[config.mk]
export PLATFORM = ihp-sg13g2
export DESIGN_NAME = epy_mem_copy_master
export DESIGN_NICKNAME = d
export VERILOG_FILES = /design/src/rtl/epy_mem_pkg.sv /design/src/rtl/epy_mem_copy_master.sv
export SDC_FILE = /design/constraint.sdc
export NUM_CORES = 1
export LEC_CHECK = 0
export ABC_AREA = 0
export BUFFER_PORTS_ARGS = -buffer_cell sg13g2_buf_2
export CAP_MARGIN = 25
export CELL_PAD_IN_SITES_DETAIL_PLACEMENT = 1
export CELL_PAD_IN_SITES_GLOBAL_PLACEMENT = 1
export CORE_MARGIN = 18
export CORE_UTILIZATION = 45
export DETAILED_ROUTE_END_ITERATION = 8
export PLACE_DENSITY = 0.83
export SLEW_MARGIN = 25
export SYNTH_ARGS = -nofsm -noshare
export SYNTH_HDL_FRONTEND = slang
export SYNTH_SLANG_ARGS = --single-unit
[constraint.sdc]
create_clock -name clk -period 2.6 [get_ports clk]
set_input_delay 0.26 -clock clk [delete_from_list [all_inputs] [get_ports clk]]
set_output_delay 0.26 -clock clk [all_outputs]
set_load 0.005 [all_outputs]
[src/rtl/epy_mem_pkg.sv]
// Shared constants for the Sistema_Epy memory copy/fill master.
// State codes are plain localparams so older tools can read them.
package epy_mem_pkg;

  localparam int ADDR_W = 13;
  localparam int DEPTH  = 5120;
  localparam int LEN_W  = 14;

  localparam logic [3:0] BE_ALL = 4'hF;

  typedef logic [2:0] state_t;

  localparam state_t ST_IDLE    = 3'd0;
  localparam state_t ST_CHECK   = 3'd1;
  localparam state_t ST_RD_REQ  = 3'd2;
  localparam state_t ST_RD_WAIT = 3'd3;
  localparam state_t ST_WR_REQ  = 3'd4;
  localparam state_t ST_FIN     = 3'd5;

endpackage

[src/rtl/epy_mem_copy_master.sv]
// Avalon-MM master that copies a block of words or fills a range with a constant,
// sharing the on-chip RAM with the CPU and obeying waitrequest.
module epy_mem_copy_master #(
  parameter int ADDR_W       = epy_mem_pkg::ADDR_W,
  parameter int DEPTH        = epy_mem_pkg::DEPTH,
  parameter int LEN_W        = epy_mem_pkg::LEN_W,
  parameter int READ_LATENCY = 1
) (
  input  logic              clk,
  input  logic              reset_n,
  input  logic              start,
  input  logic              fill_en,
  input  logic [ADDR_W-1:0] src_addr,
  input  logic [ADDR_W-1:0] dst_addr,
  input  logic [LEN_W-1:0]  len,
  input  logic [31:0]       fill_data,
  output logic              busy,
  output logic              done,
  output logic              err,
  output logic [ADDR_W-1:0] avm_address,
  output logic [3:0]        avm_byteenable,
  output logic              avm_chipselect,
  output logic              avm_read,
  output logic              avm_write,
  output logic [31:0]       avm_writedata,
  input  logic [31:0]       avm_readdata,
  input  logic              avm_waitrequest
);
  import epy_mem_pkg::*;

  localparam logic [LEN_W:0] DEPTH_EXT = (LEN_W+1)'(DEPTH);

  state_t            state;
  logic [ADDR_W-1:0] src_ptr;
  logic [ADDR_W-1:0] dst_ptr;
  logic [LEN_W-1:0]  remaining;
  logic              fill_mode;
  logic              err_flag;
  logic [31:0]       fill_reg;
  logic [31:0]       data_reg;
  logic [1:0]        lat_cnt;

  logic [LEN_W:0] dst_end;
  logic [LEN_W:0] src_end;
  logic           range_bad;
  logic           rd_phase;
  logic           wr_phase;

  // End addresses are one bit wider than len so an oversized command cannot wrap past the check.
  assign dst_end   = (LEN_W+1)'(dst_ptr) + (LEN_W+1)'(remaining);
  assign src_end   = (LEN_W+1)'(src_ptr) + (LEN_W+1)'(remaining);
  assign range_bad = (dst_end > DEPTH_EXT) || (!fill_mode && (src_end > DEPTH_EXT));

  assign rd_phase = (state == ST_RD_REQ);
  assign wr_phase = (state == ST_WR_REQ);

  always_ff @(posedge clk or negedge reset_n) begin
    if (!reset_n) begin
      state     <= ST_IDLE;
      src_ptr   <= '0;
      dst_ptr   <= '0;
      remaining <= '0;
      fill_mode <= 1'b0;
      err_flag  <= 1'b0;
      fill_reg  <= '0;
      data_reg  <= '0;
      lat_cnt   <= '0;
    end else begin
      case (state)
        ST_IDLE: begin
          if (start) begin
            src_ptr   <= src_addr;
            dst_ptr   <= dst_addr;
            remaining <= len;
            fill_mode <= fill_en;
            fill_reg  <= fill_data;
            err_flag  <= 1'b0;
            state     <= ST_CHECK;
          end
        end
        ST_CHECK: begin
          if (remaining == '0) begin
            state <= ST_FIN;
          end else if (range_bad) begin
            err_flag <= 1'b1;
            state    <= ST_FIN;
          end else begin
            state <= fill_mode ? ST_WR_REQ : ST_RD_REQ;
          end
        end
        ST_RD_REQ: begin
          if (!avm_waitrequest) begin
            lat_cnt <= 2'(READ_LATENCY);
            state   <= ST_RD_WAIT;
          end
        end
        // The RAM has no readdatavalid, so data is taken on the cycle the count expires.
        ST_RD_WAIT: begin
          lat_cnt <= lat_cnt - 2'd1;
          if (lat_cnt == 2'd1) begin
            data_reg <= avm_readdata;
            state    <= ST_WR_REQ;
          end
        end
        ST_WR_REQ: begin
          if (!avm_waitrequest) begin
            src_ptr   <= src_ptr + ADDR_W'(1);
            dst_ptr   <= dst_ptr + ADDR_W'(1);
            remaining <= remaining - LEN_W'(1);
            if (remaining == LEN_W'(1)) begin
              state <= ST_FIN;
            end else if (!fill_mode) begin
              state <= ST_RD_REQ;
            end
          end
        end
        ST_FIN: begin
          err_flag <= 1'b0;
          state    <= ST_IDLE;
        end
        default: state <= ST_IDLE;
      endcase
    end
  end

  always_comb begin
    busy           = (state != ST_IDLE);
    done           = (state == ST_FIN);
    err            = (state == ST_FIN) && err_flag;
    avm_read       = rd_phase;
    avm_write      = wr_phase;
    avm_chipselect = rd_phase | wr_phase;
    avm_byteenable = (rd_phase | wr_phase) ? BE_ALL : 4'h0;
    avm_address    = '0;
    avm_writedata  = '0;
    if (rd_phase) begin
      avm_address = src_ptr;
    end
    if (wr_phase) begin
      avm_address   = dst_ptr;
      avm_writedata = fill_mode ? fill_reg : data_reg;
    end
  end

endmodule
# Word-level counts from Yosys, hierarchy flattened
# Index checks and enable logic that the tools add are counted.
dict set report totals {
  reg_bits 111
  latchBits 0
  ramBits 0
  rom_bits 0
  input_bits 109
  out_inout_bits 55
  mem_count 0
}
dict set report classes {
  add_sub_neg 6
  n_mul 0
  div 0
  order_cmp 2
  eq_ne 14
  shifts 0
  mux 30
  bitwise 1
  reduce_logical 16
}
# cell n
set ops {}
lappend ops {{13-bit two-way mux} 6}
lappend ops {{32-bit two-way mux} 2}
lappend ops {{13-bit one-hot mux with 2 select lines} 2}
lappend ops {{13-bit by 14-bit adder with 15-bit output} 2}
lappend ops {{15-bit by 13-bit greater-than comparator with 1-bit output, second input constant} 2}
lappend ops {{14-bit two-way mux} 2}
lappend ops {{14-bit one-hot mux with 2 select lines} 1}
lappend ops {{3-bit two-way mux} 9}
lappend ops {{13-bit by 1-bit adder with 13-bit output, second input constant} 2}
lappend ops {{3-bit one-hot mux with 5 select lines} 1}
lappend ops {{14-bit by 1-bit equality test with 1-bit output, second input constant} 1}
lappend ops {{14-bit logical NOT} 1}
lappend ops {{14-bit by 1-bit subtractor with 14-bit output, second input constant} 1}
lappend ops {{2-bit != test, second input constant} 6}
lappend ops {{3-bit by 2-bit equality test with 1-bit output, second input constant} 2}
lappend ops {{3-bit equality test, second input constant} 2}
lappend ops {{2-bit AND reduction} 3}
lappend ops {{3-bit nonzero test} 2}
lappend ops {{5-bit AND reduction} 1}
lappend ops {{4-bit two-way mux} 1}
lappend ops {{2-bit one-hot mux with 2 select lines} 1}
lappend ops {{4-bit AND reduction} 1}
lappend ops {{2-bit nonzero test} 2}
lappend ops {{3-bit by 1-bit equality test with 1-bit output, second input constant} 1}
lappend ops {{12 further kinds} 15}

# Longest topological paths before layout
# Gate-level depths: netlist of run 1.
dict set report depth {
  word_depth 7
  ltp_mapped 14
  mapped_depth_nobuf 10
}

# Worst setup path after synthesis of run 1
# Ideal clock, no wire load.
dict set report synth_timing {
  kind {register to register}
  startpoint {reg remaining[1]}
  endpoint {reg state[1]}
  setup_time_ps 118
  arrival_time_ps 1668
  required_ps 2482
  path_slack_ps 814
  path_stages_with_launch 12
  n_path_buf 1
  path_cell_list {dfrbpq_1 > buf_16 > a22oi_1 > o21ai_1 > a22oi_1 > a21oi_1 > a221oi_1 > nand2_2 > mux2_1 > nand4_1 > a221oi_1 > a21o_1}
}
dict set report synth_via {
  elab_chain_cells 7
  word_cells_on_any_way 15
  cone_classes {add/sub: 2; order compare: 2; eq/ne: 2; mux: 5; reduce/logical: 4}
}
# item line
set synth_rtl {}
lappend synth_rtl {{start, declared} epy_mem_copy_master.sv:36} ;# logic [LEN_W-1:0] remaining;
lappend synth_rtl {{start signal, assigned} epy_mem_copy_master.sv:74} ;# remaining <= len;
lappend synth_rtl {{start signal, assigned} epy_mem_copy_master.sv:109} ;# remaining <= remaining - LEN_W'(1);
lappend synth_rtl {{13-bit by 14-bit adder with 15-bit output} epy_mem_copy_master.sv:51} ;# assign src_end = (LEN_W+1)'(src_ptr) + (LEN_W+1)'(remaining);
lappend synth_rtl {{15-bit by 13-bit greater-than comparator with 1-bit output} epy_mem_copy_master.sv:52} ;# assign range_bad = (dst_end > DEPTH_EXT) || (!fill_mode && (src_end > DEPTH_EXT));
lappend synth_rtl {{1-bit logical AND} epy_mem_copy_master.sv:52}
lappend synth_rtl {{1-bit logical OR} epy_mem_copy_master.sv:52}
lappend synth_rtl {{3-bit two-way mux} epy_mem_copy_master.sv:84} ;# end else if (range_bad) begin
lappend synth_rtl {{3-bit two-way mux} epy_mem_copy_master.sv:82} ;# if (remaining == '0) begin
lappend synth_rtl {{3-bit one-hot mux with 5 select lines} epy_mem_copy_master.sv:69} ;# case (state)
lappend synth_rtl {{end signal, assigned} epy_mem_copy_master.sv:88} ;# state <= fill_mode ? ST_WR_REQ : ST_RD_REQ;
lappend synth_rtl {{end, declared} epy_mem_copy_master.sv:33} ;# state_t state;
# Several ways; a longest one is shown, not always the timed one. The select of a mux whose other input is x is not followed.
# A chain may end at the register's enable or synchronous reset.

# Worst setup path after layout of run 1
dict set report layout_timing {
  startpoint {reg remaining[2]}
  endpoint {reg state[1]}
}
# The elaborated chain is that of the path after synthesis.

==> results.sh, run 1 <==
export IMPL_crit_path_start="remaining[2]"
export IMPL_setup_tns_final_ps=0
export IMPL_irDropWorstVdd_v=0.01344
export IMPL_root_buffer="buf_8"
export IMPL_rsz0062_at_grt="no"
export IMPL_grt_usage_pct=10.92
export IMPL_hold_class="primary input to flop"
export IMPL_ys_warn_count=1
export IMPL_violations="max-fanout violations"
export IMPL_path_cells="buf_1 -> inv_1 -> a21oi_1 -> a22oi_1 -> a21oi_1 -> a221oi_1 -> nand2_2 -> mux2_1 -> nand4_1 -> a221oi_1 -> a21o_1"
export IMPL_ios=164
export IMPL_n_antenna_cell=0
export IMPL_ys_seq_elements=111
export IMPL_status="finished with violations"
export IMPL_synth_flop_cell="dfrbpq_1"
export IMPL_cts_setup_buffers=0
export IMPL_grt_pass1_vias=7757
export IMPL_syn_area_um2=13500
export IMPL_p_int_mw=6.040
export IMPL_hold_path_startpoint="dst_addr[0]"
export IMPL_whs_endpoint="dst_ptr[0]"
export IMPL_worst_pin_slew_ps=473.0
export IMPL_p_sw_share_pct=35.29
export IMPL_fin_crit_ps=2290
export IMPL_nets=1238
export IMPL_pwr_share_clk_pct=15.3
export IMPL_synth_cell_types=32
export IMPL_worstPathMaxFanout=7
export IMPL_ys_seq_area_share_pct=40.27
export IMPL_route_detailed_drc=0
export IMPL_p_switching_mw=3.294
export IMPL_synth_top_cell_by_area="dfrbpq_1"
export IMPL_die_x_um=209.2
export IMPL_antenna_found_initial=0
export IMPL_ctsHoldBuffers=0
export IMPL_wl_um=36140
export IMPL_first_pass_iters=5
export IMPL_r2r_end="state[1]"
export IMPL_synthTopCellsByArea="dfrbpq_1 (40%), mux2_1 (9.0%), o21ai_1 (6.2%)"
export IMPL_clk_latency_ps=300
export IMPL_core_area_um2=29390
export IMPL_via_count=7515
export IMPL_power_share_combinational_pct=42.1
export IMPL_p_leak_nw=836.7
export IMPL_via_per_inst=6.662
export IMPL_grt_pass1_wl_um=55890
export IMPL_finalCritPeriodShare_pct=88.06
export IMPL_synthTopCellsByCount="dfrbpq_1 (111), o21ai_1 (93), a21oi_1 (88)"
export IMPL_grt_max_degree=17
export IMPL_slowest_stage="a221oi_1"
export IMPL_die_area_um2=43780
export IMPL_cts_tree="built"
export IMPL_end_kind="flop"
export IMPL_maxCapViolations=0
export IMPL_antenna_left=0
export IMPL_rr_worst_depth=11
export IMPL_startpoint_type="flop"
export IMPL_grt_overflow_total=0
export IMPL_drt_iter0_markers=390
export IMPL_dp_hpwl_um=29180
export IMPL_powerDensity_nw_per_um2=594.1
export IMPL_drive_above_1_share_pct=17.11
export IMPL_slew_headroom_pct=81.13
export IMPL_ff2ff_setup_slack_ps=310
export IMPL_die_height_um=209.2
export IMPL_taps=0
export IMPL_gp_congestion=0.5302
export IMPL_io_buffers=163
export IMPL_cts_inserted_buffers=17
export IMPL_fmax_mhz=436.7
export IMPL_required_ps=2780
export IMPL_area_delta_synth_final_pct=16.35
export IMPL_setup_viol=0
export IMPL_hold_path_cell_count=3
export IMPL_clkTransAtPathRegs_ps=30
export IMPL_maxSlewViolCount=0
export IMPL_finalClockSkew_ps=4.533
export IMPL_clock_sinks=111
export IMPL_avgSynthCellArea_um2=14.55
export IMPL_syn_nets=1037
export IMPL_critical_path_max_stage_delay_ps=340
export IMPL_initial_core_util_pct=45.94
export IMPL_synth_top_area_share_pct=40.27
export IMPL_placementRows=45
export IMPL_critPathKind="flop to flop"
export IMPL_syn_inst=928
export IMPL_yosysMostFrequentCell="dfrbpq_1"
export IMPL_seq_power_share_pct=42.6
export IMPL_hold_violations=0
export IMPL_timing_hold_ws_ps=136.8
export IMPL_cts_resized=0
export IMPL_h_tree_depth=4
export IMPL_cp_arrival_ps=2470
export IMPL_worstReg2RegStart="remaining[2]"
export IMPL_clock_path_buffers=2
export IMPL_drv_fanout=1
export IMPL_wl_per_cell_um=32.04
stage by stage:
| stage | setup WS (ps) | util (%) | instance area (µm²) | total power, mW | instances |
|---|---|---|---|---|---|
| 2_1_floorplan | 813.8 | - | 13500 | 6.723 | 928 |
| 3_3_place_gp | 527.6 | 50.89 | 14960 | 7.717 | 1110 |
| 3_5_place_dp | 420.0 | 50.89 | 14960 | 7.852 | 1110 |
| 4_1_cts | 381.0 | 53.46 | 15710 | 9.331 | 1128 |
| 5_1_grt | 167.7 | 53.46 | 15710 | 9.916 | 1128 |
| 6_report | 310.4 | 53.46 | 15710 | 9.335 | 1128 |
metal layers:
layer / track usage, % / routed length, µm
Metal3: 16.90 / 15820
Metal5: 0 / 43
Metal4: 0.09032 / 1291
Metal2: 27.93 / 18980
how the worst max path moves through the flow:
stage | cells after the start | slack, ps | to
after global placement | 11 | 530 | state[1]
after detailed placement | 11 | 420 | state[1]
final | 11 | 310 | state[1]
after global routing | 11 | 170 | state[1]
after floorplan | 11 | 810 | state[1]
after CTS | 11 | 380 | state[1]
area by class of cell:
class / instances / area [µm²]
clock buffers: 17 / 749.3
inverters: 52 / 283.0
fillers: 2063 / 13680
clock inverters: 1 / 5.443
multi-input cells: 670 / 6920
flip-flops and latches: 111 / 5438
repair buffers: 277 / 2317
logic make-up after synthesis:
kind of cell | count (synthesis) | synth area share, %
and+or+nand+nor | 319 | 20.69
AOI/OAI and AO/OA | 270 | 20.03
buffers and inverters | 147 | 8.492
DFF | 111 | 40.27
muxes | 67 | 9.003
xor gates and xnor gates | 14 | 1.505
cell usage in the layout (no fill, tap or decap), types with 3 or more instances in the layout:
cell	count
nand3b_1	5
a21oi_1	88
nor4_1	6
nor3_1	22
inv_1	53
a21o_1	23
and3_1	3
or3_1	4
and2_1	49
nand3_1	37
or2_1	17
buf_2	169
nand4_1	18
o21ai_1	93
nor2_1	80
xor2_1	3
or4_1	3
nand2b_1	14
nor2b_1	5
and3_2	4
buf_16	16
a221oi_1	15
dfrbpq_1	111
mux2_1	67
buf_1	108
nand2_1	49
a22oi_1	51
xnor2_1	11
power by group through the flow:
stage	sequential, mW	clock (mW)	combinational [mW]
detailed placement	3.99	0	3.86
global placement	3.95	0	3.77
CTS	3.97	1.45	3.90
floorplan	3.67	0	3.05
finish	3.98	1.43	3.93
global route	4.05	1.51	4.35
critical path: cells and delay by family (launching register included):
kind            cells  cell delay, ps
mux                 1             170
compound gates      6            1240
buf+inv             2             250
flops               1             240
simple gates        2             280
Note: power is estimated with default switching activity, not from simulation.
==> run 2: changes to the inputs <==
Settings changed: ABC_AREA 0 to 1, CTS_BUF_LIST set to sg13g2_buf_8 sg13g2_buf_16, PLACE_DENSITY 0.83 to 0.85.
==> run 2 against run 1 <==
Net effect: the run still ends with max-fanout violations unresolved; sequential share of layout area increased by 2.9 points; clock power hardly changed; non-clock buffer count is 41 lower; sequential cell count unchanged; worst hold slack worse by 12 ps; first-iteration DRC count is 21% lower; routed wire length down 17%; core utilization grew 0.74 points; critical endpoint unchanged; highest routed layer unchanged.
==> results.sh, run 2 <==
export IMPL_syn_inst=844
export IMPL_synthTopCellsByArea="dfrbpq_1 (44%), nand2_1 (11%), mux2_1 (9.5%)"
export IMPL_cts_tree="built"
export IMPL_finalPower_mw=8.530
export IMPL_hold_class="primary input to flop"
export IMPL_finalClockSkew_ps=5.775
export IMPL_finalCritPeriodShare_pct=79.73
export IMPL_wl_metal2_um=15420
export IMPL_grt_max_degree=17
export IMPL_worstPathMaxFanout=6
export IMPL_die_x_um=201.1
export IMPL_drive_above_1_share_pct=20.29
export IMPL_grt_pass1_vias=6876
export IMPL_hold_path_cell_count=3
export IMPL_synth_flop_cell="dfrbpq_1"
export IMPL_syn_nets=953
export IMPL_synth_top_cell_by_area="dfrbpq_1"
export IMPL_final_common_cell="nand2_1"
export IMPL_via_count=6321
export IMPL_p_int_mw=5.743
export IMPL_nets=1155
export IMPL_regArea_um2=5438
export IMPL_clkTransAtPathRegs_ps=30
export IMPL_fin_crit_ps=2073
export IMPL_avgSynthCellArea_um2=14.54
export IMPL_first_pass_iters=4
export IMPL_cts_inserted_buffers=17
export IMPL_drv_fanout=1
export IMPL_synth_top_area_share_pct=44.32
export IMPL_r2r_end="state[1]"
export IMPL_yosysMostFrequentCell="nand2_1"
export IMPL_ys_warn_count=1
export IMPL_maxSlewViolCount=0
export IMPL_cts_resized=0
export IMPL_violations="max-fanout violations"
export IMPL_setup_viol=0
export IMPL_clock_sinks=111
export IMPL_whs_endpoint="fill_mode"
export IMPL_ios=164
export IMPL_root_buffer="buf_8"
export IMPL_rsz0062_at_grt="no"
export IMPL_hold_path_startpoint="fill_en"
export IMPL_dp_cells=1027
export IMPL_required_ps=2780
export IMPL_die_area_um2=40450
export IMPL_n_antenna_cell=0
export IMPL_fmax_mhz=482.4
export IMPL_syn_area_um2=12270
export IMPL_worst_slack_ps=527.0
export IMPL_area_delta_synth_final_pct=18.22
export IMPL_p_sw_share_pct=32.66
export IMPL_dp_hpwl_um=23830
export IMPL_wl_um=30030
export IMPL_ys_seq_area_share_pct=44.32
export IMPL_grt_overflow_total=0
export IMPL_cts_setup_buffers=0
export IMPL_p_switching_mw=2.786
export IMPL_route_detailed_drc=0
export IMPL_powerDensity_nw_per_um2=588.1
export IMPL_worstReg2RegStart="remaining[0]"
export IMPL_synth_cell_types=31
export IMPL_irDropWorstVdd_v=0.02188
export IMPL_clock_path_buffers=2
export IMPL_p_leak_nw=735.0
export IMPL_grt_pass1_wl_um=46560
export IMPL_status="finished with violations"
export IMPL_fin_cells=1045
export IMPL_synthTopCellsByCount="nand2_1 (180), dfrbpq_1 (111), inv_1 (90)"
export IMPL_metal3_length_um=14120
export IMPL_seq_power_share_pct=46.5
export IMPL_die_height_um=201.1
export IMPL_taps=0
export IMPL_wl_per_cell_um=28.73
export IMPL_critPathKind="flop to flop"
export IMPL_ys_seq_elements=111
export IMPL_rr_worst_depth=22
export IMPL_grt_usage_pct=9.989
export IMPL_fillers=1919
export IMPL_io_buffers=163
export IMPL_gp_congestion=0.5015
export IMPL_via_per_inst=6.049
export IMPL_placementRows=43
export IMPL_layout_common_cells="nand2_1 (180), buf_2 (167), dfrbpq_1 (111), inv_1 (91), o21ai_1 (78)"
export IMPL_h_tree_depth=4
export IMPL_cp_arrival_ps=2250
export IMPL_power_share_combinational_pct=36.9
export IMPL_ctsHoldBuffers=0
export IMPL_startpoint_type="flop"
export IMPL_ff2ff_setup_slack_ps=530
export IMPL_antenna_found_initial=0
export IMPL_worst_pin_slew_ps=393.3
export IMPL_core_area_um2=26760
export IMPL_maxCapViolations=0
export IMPL_post_place_ws_ps=545.5
export IMPL_hold_violations=0
export IMPL_end_kind="flop"
export IMPL_metal4_length_um=476
export IMPL_pwr_share_clk_pct=16.6
export IMPL_setup_tns_final_ps=0
export IMPL_multi_input_area_um2=5806
export IMPL_slew_headroom_pct=84.31
export IMPL_clk_latency_ps=300
export IMPL_drt_iter0_markers=308
export IMPL_antenna_left=0
export IMPL_initial_core_util_pct=45.85
==> run 2: layout make-up <==
class | instances | share of cell area (%)
Multi-Input combinational cell | 590 | 40.03
Clock inverter | 1 | 0.03753
Sequential cell | 111 | 37.49
Inverter | 90 | 3.378
Timing Repair Buffer | 236 | 13.90
Clock buffer | 17 | 5.166
==> run 2: how the worst max path moves through the flow <==
| stage | startpoint | endpoint | slack (ps) | cells after the start |
|---|---|---|---|---|
| after floorplan | remaining[0] | state[1] | 830 | 22 |
| after global placement | remaining[0] | state[1] | 690 | 22 |
| after detailed placement | remaining[0] | state[1] | 550 | 22 |
| after CTS | remaining[0] | state[1] | 520 | 22 |
| after global routing | remaining[0] | state[1] | 250 | 22 |
| final | remaining[0] | state[1] | 530 | 22 |
==> run 2: kinds of logic (layout without fill, tap and decap cells) <==
family / after synthesis / count (layout) / synth area share [%]
AND/OR/NAND/NOR: 325 / 325 / 21.22
AO/OA/AOI/OAI: 181 / 181 / 14.27
buffers and inverters: 143 / 344 / 8.356
flip-flops: 111 / 111 / 44.32
multiplexers: 64 / 64 / 9.465
XOR/XNOR: 20 / 20 / 2.366
==> run 2: through the flow <==
step / util [%] / area [µm²] / hold slack, ps
3_3_place_gp: 51.38 / 13750 / 285.9
5_1_grt: 54.20 / 14500 / 107.9
6_report: 54.20 / 14500 / 124.5
3_5_place_dp: 51.38 / 13750 / 288.9
2_1_floorplan: - / 12270 / 267.1
4_1_cts: 54.20 / 14500 / 112.3
==> run 2: power by group through the flow <==
stage / clock network (mW) / logic [mW] / registers (mW)
floorplan: 0 / 2.43 / 3.75
global placement: 0 / 3.02 / 3.95
detailed placement: 0 / 3.09 / 3.99
CTS: 1.44 / 3.15 / 3.97
global route: 1.50 / 3.54 / 4.06
finish: 1.41 / 3.15 / 3.97
==> run 2: critical path: stages (launching register included) <==
cell and delay [ps]:
dfrbpq_1 250, nand2_1 100, o21ai_1 150, nand2_1 90, nand2_2 50, nand2_1 60, nand2_2 50, nand2_2 40
nand2_1 60, nand3_1 80, nand3_1 70, nand3_1 100, nand2_2 60, nand2_1 60, nand2_2 40, nand3_1 120
nand2b_1 80, nand2_1 70, nand2_2 50, nand3_1 120, nor2b_2 80, nand3_1 100, a21oi_2 70
==> run 2: per-layer routing <==
layer / up-vias / part of all wire [%] / global-route usage (%)
Metal4: 2 / 1.6 / 0.08764
Metal5: - / 0.030 / 0
Metal2: 2978 / 51 / 24.20
Metal3: 82 / 47 / 16.46
Metal1: 3259 / - / -
